<file path="config.mk">
export PLATFORM = asap7
export DESIGN_NAME = fetch_target_queue
export DESIGN_NICKNAME = d
export VERILOG_FILES = /design/src/rtl/fetch_target_queue_pkg.sv /design/src/rtl/ftq_entry_regfile.sv /design/src/rtl/fetch_target_queue.sv
export SDC_FILE = /design/constraint.sdc
export NUM_CORES = 1
export LEC_CHECK = 0
export ABC_AREA = 1
export BUFFER_PORTS_ARGS = -buffer_cell BUFx2_ASAP7_75t_R
export CAP_MARGIN = 20
export CORE_MARGIN = 0.75
export CORE_UTILIZATION = 57
export CORNER = TC
export CTS_CLUSTER_SIZE = 16
export DETAILED_ROUTE_END_ITERATION = 16
export HOLD_SLACK_MARGIN = 3.0
export PLACE_DENSITY = 0.8
export SYNTH_ARGS = -nofsm -noshare
export SYNTH_HDL_FRONTEND = slang
export SYNTH_SLANG_ARGS = --single-unit
</file>
<file path="constraint.sdc">
# times in ps, capacitances in fF
create_clock -name Clk -period 810 [get_ports Clk]
set_input_delay 121.5 -clock Clk [delete_from_list [all_inputs] [get_ports Clk]]
set_output_delay 121.5 -clock Clk [all_outputs]
set_load 2 [all_outputs]
</file>
<file path="src/rtl/fetch_target_queue_pkg.sv">
// Fetch Target Queue shared definitions.
// Holds the default geometry of the queue (depth, address width, fetch-block
// size), the derived index/pointer widths and the two-state controller
// encoding used by fetch_target_queue and ftq_entry_regfile.
package fetch_target_queue_pkg;

    localparam int FtqDepth   = 8;
    localparam int FtqAddrW   = 32;
    localparam int FetchBytes = 16;
    localparam int FtqIdxBus  = $clog2(FtqDepth);
    localparam int FtqPtrBus  = FtqIdxBus + 1;

    typedef enum logic {
        FtqRun   = 1'b0,
        FtqRedir = 1'b1
    } ftqState_e;

endpackage

</file>
<file path="src/rtl/ftq_entry_regfile.sv">
// FTQ entry storage: DEPTH x {Pc, Taken, Target}.
// Ports:
//   Clk                                   rising-edge clock (storage is not reset)
//   enqWe/enqIdx/enqPc/enqTaken/enqTarget enqueue write port
//   resWe/resIdx/resTaken/resTarget       resolve-update write port (Pc untouched)
//   fetchIdx -> fetchPc                   async read port for the fetch side
//   resIdx -> resPc/resTakenRd/resTargetRd async read port for the resolve side
module ftq_entry_regfile
    import fetch_target_queue_pkg::*;
#(
    parameter int  DEPTH  = FtqDepth,
    parameter int  ADDR_W = FtqAddrW,
    localparam int IDX_W  = $clog2(DEPTH)
) (
    input  logic              Clk,
    input  logic              enqWe,
    input  logic [IDX_W-1:0]  enqIdx,
    input  logic [ADDR_W-1:0] enqPc,
    input  logic              enqTaken,
    input  logic [ADDR_W-1:0] enqTarget,
    input  logic              resWe,
    input  logic [IDX_W-1:0]  resIdx,
    input  logic              resTaken,
    input  logic [ADDR_W-1:0] resTarget,
    input  logic [IDX_W-1:0]  fetchIdx,
    output logic [ADDR_W-1:0] fetchPc,
    output logic [ADDR_W-1:0] resPc,
    output logic              resTakenRd,
    output logic [ADDR_W-1:0] resTargetRd
);

    logic [ADDR_W-1:0] pcMem     [DEPTH];
    logic              takenMem  [DEPTH];
    logic [ADDR_W-1:0] targetMem [DEPTH];

    always_ff @(posedge Clk) begin
        if (enqWe) begin
            pcMem[enqIdx]     <= enqPc;
            takenMem[enqIdx]  <= enqTaken;
            targetMem[enqIdx] <= enqTarget;
        end
        // Placed last so the resolve update wins on a same-index collision.
        if (resWe) begin
            takenMem[resIdx]  <= resTaken;
            targetMem[resIdx] <= resTarget;
        end
    end

    assign fetchPc     = pcMem[fetchIdx];
    assign resPc       = pcMem[resIdx];
    assign resTakenRd  = takenMem[resIdx];
    assign resTargetRd = targetMem[resIdx];

endmodule

</file>
<file path="src/rtl/fetch_target_queue.sv">
// Fetch Target Queue between the BPU and the ICache/backend.
// Buffers predicted fetch blocks, hands them to the ICache in order, checks
// backend resolutions against the stored prediction and on a mispredict
// raises a one-cycle redirect back to the PC-generation stage.
// Ports:
//   Clk, Rest                      clock, asynchronous active-low reset
//   BpuValid/BpuPc/BpuTarget/BpuTaken, BpuReady   enqueue handshake
//   FetchValid/FetchPc/FetchIdx, IfuReady          fetch handshake
//   ResolveValid/ResolveIdx/ResolveTaken/ResolveTarget  backend resolution
//   CommitValid                    retire oldest fetched entry
//   ReDirectAble/ReDirEctPc        redirect pulse and PC
//   FtqFull                        occupancy == DEPTH
// Optional: define FTQ_PERF_EN to add PerfMispredCnt and PerfFullCnt
// (saturating 32-bit counters).
module fetch_target_queue
    import fetch_target_queue_pkg::*;
#(
    parameter int  DEPTH       = FtqDepth,
    parameter int  ADDR_W      = FtqAddrW,
    parameter int  FETCH_BYTES = FetchBytes,
    localparam int IDX_W       = $clog2(DEPTH),
    localparam int PTR_W       = IDX_W + 1
) (
    input  logic              Clk,
    input  logic              Rest,
    input  logic              BpuValid,
    input  logic [ADDR_W-1:0] BpuPc,
    input  logic [ADDR_W-1:0] BpuTarget,
    input  logic              BpuTaken,
    output logic              BpuReady,
    output logic              FetchValid,
    output logic [ADDR_W-1:0] FetchPc,
    output logic [IDX_W-1:0]  FetchIdx,
    input  logic              IfuReady,
    input  logic              ResolveValid,
    input  logic [IDX_W-1:0]  ResolveIdx,
    input  logic              ResolveTaken,
    input  logic [ADDR_W-1:0] ResolveTarget,
    input  logic              CommitValid,
    output logic              ReDirectAble,
    output logic [ADDR_W-1:0] ReDirEctPc,
    output logic              FtqFull
`ifdef FTQ_PERF_EN
   ,output logic [31:0]       PerfMispredCnt,
    output logic [31:0]       PerfFullCnt
`endif
);

    logic [PTR_W-1:0]  enqPtr;
    logic [PTR_W-1:0]  fetchPtr;
    logic [PTR_W-1:0]  commitPtr;
    ftqState_e         state;
    logic [ADDR_W-1:0] redirPc;

    logic [PTR_W-1:0]  occupancy;
    logic [IDX_W-1:0]  resOffset;
    logic [PTR_W-1:0]  resPtr;
    logic [PTR_W-1:0]  redirPtr;
    logic              resolveLive;
    logic              mispredict;
    logic              enqFire;
    logic              fetchFire;
    logic              commitFire;
    logic [ADDR_W-1:0] fetchRdPc;
    logic [ADDR_W-1:0] resRdPc;
    logic              resRdTaken;
    logic [ADDR_W-1:0] resRdTarget;
    logic [ADDR_W-1:0] resWrTarget;

    assign occupancy    = enqPtr - commitPtr;
    assign FtqFull      = (occupancy == PTR_W'(DEPTH));
    assign BpuReady     = (state == FtqRun) && !FtqFull;
    assign FetchValid   = (state == FtqRun) && (fetchPtr != enqPtr);
    assign FetchIdx     = fetchPtr[IDX_W-1:0];
    // Storage is not reset, so the PC is masked whenever nothing is valid.
    assign FetchPc      = FetchValid ? fetchRdPc : '0;
    assign ReDirectAble = (state == FtqRedir);
    assign ReDirEctPc   = redirPc;

    // A resolve is live when its distance from Commit (mod DEPTH) is below
    // the occupancy; that distance also rebuilds the entry's full pointer,
    // so the wrap bit comes out in the same frame as Enq.
    assign resOffset   = ResolveIdx - commitPtr[IDX_W-1:0];
    assign resolveLive = ResolveValid && ({1'b0, resOffset} < occupancy);
    assign resPtr      = commitPtr + {1'b0, resOffset};
    assign redirPtr    = resPtr + PTR_W'(1);

    assign mispredict  = resolveLive &&
                         ((ResolveTaken != resRdTaken) ||
                          (ResolveTaken && (ResolveTarget != resRdTarget)));
    // A not-taken outcome keeps the old target so a correct resolve is a no-op.
    assign resWrTarget = ResolveTaken ? ResolveTarget : resRdTarget;

    // Enqueue on a mispredict cycle is on the wrong path and is dropped.
    assign enqFire     = BpuValid && BpuReady && !mispredict;
    assign fetchFire   = FetchValid && IfuReady;
    assign commitFire  = CommitValid && (commitPtr != fetchPtr);

    ftq_entry_regfile #(
        .DEPTH  (DEPTH),
        .ADDR_W (ADDR_W)
    ) uRegfile (
        .Clk         (Clk),
        .enqWe       (enqFire),
        .enqIdx      (enqPtr[IDX_W-1:0]),
        .enqPc       (BpuPc),
        .enqTaken    (BpuTaken),
        .enqTarget   (BpuTarget),
        .resWe       (resolveLive),
        .resIdx      (ResolveIdx),
        .resTaken    (ResolveTaken),
        .resTarget   (resWrTarget),
        .fetchIdx    (fetchPtr[IDX_W-1:0]),
        .fetchPc     (fetchRdPc),
        .resPc       (resRdPc),
        .resTakenRd  (resRdTaken),
        .resTargetRd (resRdTarget)
    );

    always_ff @(posedge Clk or negedge Rest) begin
        if (!Rest) begin
            state     <= FtqRun;
            enqPtr    <= '0;
            fetchPtr  <= '0;
            commitPtr <= '0;
            redirPc   <= '0;
        end else begin
            if (mispredict) begin
                state    <= FtqRedir;
                enqPtr   <= redirPtr;
                fetchPtr <= redirPtr;
                redirPc  <= ResolveTaken ? ResolveTarget
                                         : resRdPc + ADDR_W'(FETCH_BYTES);
            end else begin
                state <= FtqRun;
                if (enqFire) begin
                    enqPtr <= enqPtr + PTR_W'(1);
                end
                if (fetchFire) begin
                    fetchPtr <= fetchPtr + PTR_W'(1);
                end
            end
            if (commitFire) begin
                commitPtr <= commitPtr + PTR_W'(1);
            end
        end
    end

`ifdef FTQ_PERF_EN
    function automatic logic [31:0] satInc(input logic [31:0] v, input logic en);
        return (en && (v != '1)) ? v + 32'd1 : v;
    endfunction

    always_ff @(posedge Clk or negedge Rest) begin
        if (!Rest) begin
            PerfMispredCnt <= '0;
            PerfFullCnt    <= '0;
        end else begin
            PerfMispredCnt <= satInc(PerfMispredCnt, mispredict);
            PerfFullCnt    <= satInc(PerfFullCnt, BpuValid && FtqFull);
        end
    end
`endif

endmodule

</file>
Yosys cells after proc, flatten, opt, wreduce, memory -nomap -nowiden
Memories as Yosys holds them, arrays and structs flattened.
Cells that the tools add are included.
{"block": "classes", "reduce_logical": 14, "order_cmp": 1, "n_addsub": 8, "shifts": 0, "mul": 0, "n_mux": 12, "bitwise": 1, "eq_ne": 5, "n_div": 0}
{"op": "32-bit two-way mux", "count": 3}
{"op": "32-bit by 5-bit adder with 32-bit output, second input constant", "count": 1}
{"op": "32-bit inequality test", "count": 1}
{"op": "4-bit by 1-bit adder with 4-bit output, second input constant", "count": 4}
{"op": "4-bit two-way mux", "count": 4}
{"op": "1-bit logical AND", "count": 9}
{"op": "4-bit inequality test", "count": 2}
{"op": "1-bit two-way mux", "count": 5}
{"op": "4-bit by 3-bit adder with 4-bit output", "count": 1}
{"op": "4-bit equality test, second input constant", "count": 1}
{"op": "3-bit by 4-bit less-than comparator with 1-bit output", "count": 1}
{"op": "2-bit nonzero test", "count": 2}
{"op": "4-bit subtractor", "count": 1}
{"op": "3-bit subtractor", "count": 1}
{"op": "1-bit logical NOT", "count": 2}
{"op": "1-bit logical OR", "count": 1}
{"op": "1-bit inequality test", "count": 1}
{"op": "1-bit inverter", "count": 1}
{"block": "word_totals", "ff_bits": 45, "wordCells": 49, "output_inout_bits": 71, "inputBits": 107, "ramBits": 520, "rom_bits": 0, "mem_count": 3, "latchBits": 0}
{"memory": "uRegfile.pcMem", "words": 8, "word_bits": 32, "read_ports": 2, "rd_ports_with_merged_regs": 0, "write_ports": 1, "line_no": "ftq_entry_regfile.sv:32", "rtl": "logic [ADDR_W-1:0] pcMem [DEPTH];"}
{"memory": "uRegfile.targetMem", "words": 8, "word_bits": 32, "read_ports": 1, "rd_ports_with_merged_regs": 0, "write_ports": 2, "line_no": "ftq_entry_regfile.sv:34", "rtl": "logic [ADDR_W-1:0] targetMem [DEPTH];"}
{"memory": "uRegfile.takenMem", "words": 8, "word_bits": 1, "read_ports": 1, "rd_ports_with_merged_regs": 0, "write_ports": 2, "line_no": "ftq_entry_regfile.sv:33", "rtl": "logic takenMem [DEPTH];"}

Longest topological paths before layout
An unclocked memory read counts as a cell.
{"block": "logic_depth", "depth_word": 9, "depth_mapped": 25, "depth_no_buf": 17}

Cells and area by module
From an unflattened synthesis, not the netlist that was laid out.
{"block": "hier_totals", "cells_unflattened": 5230, "area_unflattened_um2": 618.629}
{"mod": "ftq_entry_regfile", "area_per_inst_um2": 536.019, "cells_each": 4509, "n_inst": 1}
{"mod": "fetch_target_queue", "area_per_inst_um2": 82.610, "cells_each": 721, "n_inst": 1}

Worst setup path before layout
No wires, ideal clock.
{"block": "synth_timing", "kind": "input-to-reg", "from": "in ResolveIdx[0]", "to": "mem uRegfile.pcMem[2][31] in the netlist's numbering", "n_path_buf": 12, "t_required_ps": 788.5, "arrival_time_ps": 786.4, "setup_ps": 21.5, "setup_slack_ps": 2.1, "path_stages": 24, "cell_sequence": "BUFx3 > INVx3 > BUFx4f > BUFx4f > BUFx4f > BUFx3 > BUFx2 > BUFx2 > BUFx2 > BUFx2 > NAND2x1 > FAx1 > XOR2x2 > XOR2x2 > NOR2x1 > AOI211x1 > OAI21x1 > AO21x1 > AOI21x1 > BUFx6f > NOR3x2 > BUFx3 > BUFx3 > OAI21x1"}
{"block": "synth_between", "elab_chain_len": 9}
{"item": "start, declared", "line_no": "fetch_target_queue.sv:36", "rtl": "input logic [IDX_W-1:0] ResolveIdx,"}
{"item": "memory 8 x 32 bit"}
{"item": "32-bit inequality test", "line_no": "fetch_target_queue.sv:90", "rtl": "(ResolveTaken && (ResolveTarget != resRdTarget)));"}
{"item": "1-bit logical AND", "line_no": "fetch_target_queue.sv:90"}
{"item": "1-bit logical OR", "line_no": "fetch_target_queue.sv:89", "rtl": "((ResolveTaken != resRdTaken) ||"}
{"item": "1-bit logical AND *", "line_no": "fetch_target_queue.sv:88", "rtl": "assign mispredict = resolveLive &&"}
{"item": "1-bit logical NOT *", "line_no": "fetch_target_queue.sv:95", "rtl": "assign enqFire = BpuValid && BpuReady && !mispredict;"}
{"item": "1-bit logical AND *", "line_no": "fetch_target_queue.sv:95"}
{"item": "1-bit two-way mux *", "line_no": "ftq_entry_regfile.sv:37", "rtl": "if (enqWe) begin"}
{"item": "1-bit two-way mux (implied by the code) *", "line_no": "ftq_entry_regfile.sv:38", "rtl": "pcMem[enqIdx] <= enqPc;"}
{"item": "end, declared", "line_no": "ftq_entry_regfile.sv:32"}
Mark *: on every way between the ends. The rest lies on a longest branch, timed or not.

Worst setup path after layout
{"block": "layout_timing", "from": "in ResolveIdx[0]", "to": "mem uRegfile.pcMem[2][1] in the netlist's numbering"}
Same word-level chain as after synthesis.

==> summary.txt <==
Avg Inst Size Synth: 0.1146 µm²
Yosys top cell by area: DFFHQNx1
Pins Over Slew Limit: 0
CP endpoint kind: register
Crit path required time: 895 ps
Combinational power share: 47.6%
R2R setup slack: 117 ps
Synth Flop Type: DFFHQNx1
Post-synthesis register bit count: 565
ANT cells: 0
Hold Buf Count CTS: 0
M4 Wirelength: 2097 µm
DR vias: 41600
WL per Instance: 2.705 µm
Setup ws final: 113.8 ps
Post-CTS Setup Inserts: 0
Vias in the first global route: 36290
Most frequent cells in the layout: 1266 x NAND2x1, 584 x NOR2x1, 520 x DFFHQNx1
Sequential area share after synthesis: 29.83%
Synthesized instance count: 4934
Crit Path Category: primary input to register
DR pass1 iterations: 6
Pwr Density: 8483 nW/µm²
Max Root-Sink Buffers: 3
Chip width: 33.00 µm
Net Switching: 0.002054 W
Yosys warning total: 1
Rows: 116
CP max FO: 80
Final setup fails: 0
First-pass GRT wire length: 20790 µm
Cells after DPL: 5144
Worst path cell trace: BUFx8 -> INVx11 -> BUFx3 -> NAND2x1 -> INVx1 -> NOR2x1 -> NOR2x1 -> AOI21x1 -> NOR2x1 -> NAND2x1 -> NOR2x1 -> NAND2x1 -> NOR3x1 -> AOI21x1 -> BUFx10 -> NOR3x2 -> BUFx6f -> NAND2x1 -> OAI21x1
Status: finished clean
Crit-path max cell delay: 72 ps
Flop pwr share: 38.9%
Measured slew at the worst slew-check pin: 248.9 ps
Fill count: 5384
Non-filler cells, final: 5200
Pin count of the biggest net entering global routing: 126
Leakage: 458.3 nW
Wire length on M2: 4626 µm
Skew-Pair Late Insertion Delay: 103 ps
Hold Worst Slack: 43.06 ps
Area Growth Syn to Fin: 3.194%
DR WL M3: 6994 µm
1st-iter DRT viols: 760
Final Cycle Share: 85.95%
CP max-delay cell: NOR3x2
Die Footprint: 1089 µm²
Hold Violations, Final: 0
Total clock sinks: 565
Remaining global-route overflow: 0
Post-DP HPWL: 8854 µm
Internal power: 0.002897 W
Initial Util: 57.36%
Post-cts sizing count: 0
Vias/cell: 8.000
Fin nets: 5006
Top post-synthesis cells by area: DFFHQNx1 27%, NAND2x1 20%, NOR2x1 9.0%
Routed WL: 14070 µm
Fmax: 1.436 GHz
Worst-path clk slew: 14 ps
Setup crit start kind: primary input
RSZ-0062 raised after global routing: false
Final Skew: 12.98 ps
CTS root buf: BUFx8
Arr. time, crit path: 782 ps
Clock share of power: 13.5%
Hold WC Path Type: primary input to asynchronous set/reset pin
# IOs: 178
CTS tree: built
Async set-reset flop share out of synthesis: 7.965%
Worst ir drop on vdd: 5.817 mV
Setup TNS: 0 ps
Post-route core utilization: 59.19%
GPL Wtd Cong: 0.5835
Core box area: 986.0 µm²
Number of port buffers: 177
Share of cells above drive strength 1: 12.73%
Relative slew slack: 22.23%
Die Height: 33.00 µm
Clock H-tree levels: 2
Top-area cell type share of the netlist area: 26.81%
Synth Cell Area: 565.6 µm²
Sw frac: 41.48%
DRC Markers: 0
Final ANT Viol Nets: 0
Clock period minus worst slack: 696.2 ps
CTS Buf Count: 41
Post-synth cell types: 37
# Max-Cap Violations: 0
Post-Place Worst Slack: 46.37 ps
Leading cell type in the layout, fill and taps excluded: NAND2x1
Overall routing resource usage: 15.40%
worst max-delay path, delay by kind of cell:
kind            cells  cell delay (ps)
compound gates      3               56
buf+inv             6              252
simple gates       10              254
layer usage:
layer  global-route usage, %  part of all wire, %
M2                     36.33                   33
M7                         0                    0
M3                     32.21                   50
M5                     2.506                  2.5
M6                         0               0.0071
M4                     3.634                   15
cell families (layout without fill, tap and decap cells):
kind of cell    Yosys count  count (layout)  synth area share [%]
flops                   565             565                 29.83
simple gates           2316            2316                 38.00
other cells               1              45              0.007734
compound gates         1180            1180                 22.35
xor+xnor                 34              34                0.9641
buf+inv                 835             766                 8.739
fa+ha+maj                 3               3                0.1083
state kept, by name, summed over array words and instances (netlist names):
signal              count
ReDirEctPc             32
uRegfile.takenMem       8
enqPtr                  4
ReDirectAble            1
commitPtr               4
uRegfile.pcMem        256
uRegfile.targetMem    256
fetchPtr                4
cell usage after synthesis (3+ instances only):
| library cell | count |
|---|---|
| DFFHQNx1 | 520 |
| NOR3x2 | 3 |
| AO221x1 | 6 |
| OAI22x1 | 8 |
| AO32x1 | 4 |
| BUFx2 | 292 |
| AO21x1 | 398 |
| AND3x1 | 66 |
| OAI21x1 | 333 |
| BUFx3 | 77 |
| OA21x2 | 41 |
| INVx1 | 453 |
| AOI21x1 | 312 |
| NAND3x1 | 120 |
| AOI22x1 | 6 |
| BUFx6f | 3 |
| OR3x1 | 72 |
| AND4x1 | 5 |
| BUFx4f | 6 |
| DFFASRHQNx1 | 45 |
| AND2x2 | 157 |
| NAND2x1 | 1266 |
| XNOR2x2 | 17 |
| AOI211x1 | 7 |
| NOR3x1 | 38 |
| FAx1 | 3 |
| NOR2x1 | 584 |
| OA211x2 | 65 |
| XOR2x2 | 17 |
worst paths after layout:
| check | start | end | cells past startpoint |
|---|---|---|---|
| setup / recovery | ResolveIdx[0] | uRegfile.pcMem[2][1]$_DFFE_PP_ | 19 |
| hold / removal | Rest | ReDirEctPc[29]$_DFFE_PN0P_ | 2 |
| setup reg to reg | commitPtr[0]$_DFFE_PN0P_ | uRegfile.targetMem[6][11]$_DFFE_PP_ | 16 |
| hold reg to reg | uRegfile.pcMem[3][4]$_DFFE_PP_ | uRegfile.pcMem[3][4]$_DFFE_PP_ | 1 |
| max in group asynchronous | Rest | ReDirEctPc[1]$_DFFE_PN0P_ | 2 |
| min in group Clk | uRegfile.pcMem[3][4]$_DFFE_PP_ | uRegfile.pcMem[3][4]$_DFFE_PP_ | 1 |
metrics by stage:
| stage | total power [W] | area (µm²) |
|---|---|---|
| 2_1_floorplan | 0.003929 | 567.5 |
| 3_3_place_gp | 0.004255 | 568.9 |
| 3_5_place_dp | 0.004286 | 568.9 |
| 4_1_cts | 0.004937 | 583.6 |
| 5_1_grt | 0.005105 | 583.6 |
| 6_report | 0.004951 | 583.6 |
power groups by stage:
stage               sequential (W)  clock [W]  combinational [W]
floorplan                  0.00190          0            0.00203
global placement           0.00194          0            0.00231
detailed placement         0.00195          0            0.00234
CTS                        0.00192   0.000666            0.00235
global route               0.00195   0.000692            0.00246
finish                     0.00192   0.000669            0.00236
cell type report:
cell class / instances / area, µm² / share of cell area (%)
multi-input cells: 3533 / 347.4 / 59.53
flip-flops and latches: 565 / 168.7 / 28.90
repair buffers: 254 / 22.07 / 3.782
inverters: 456 / 20.27 / 3.472
clock buffers: 53 / 13.57 / 2.326
well taps: 291 / 8.486 / 1.454
tie cells: 45 / 1.968 / 0.3372
clock inverters: 3 / 1.166 / 0.1999
Note: power is estimated with default switching activity, not from simulation.
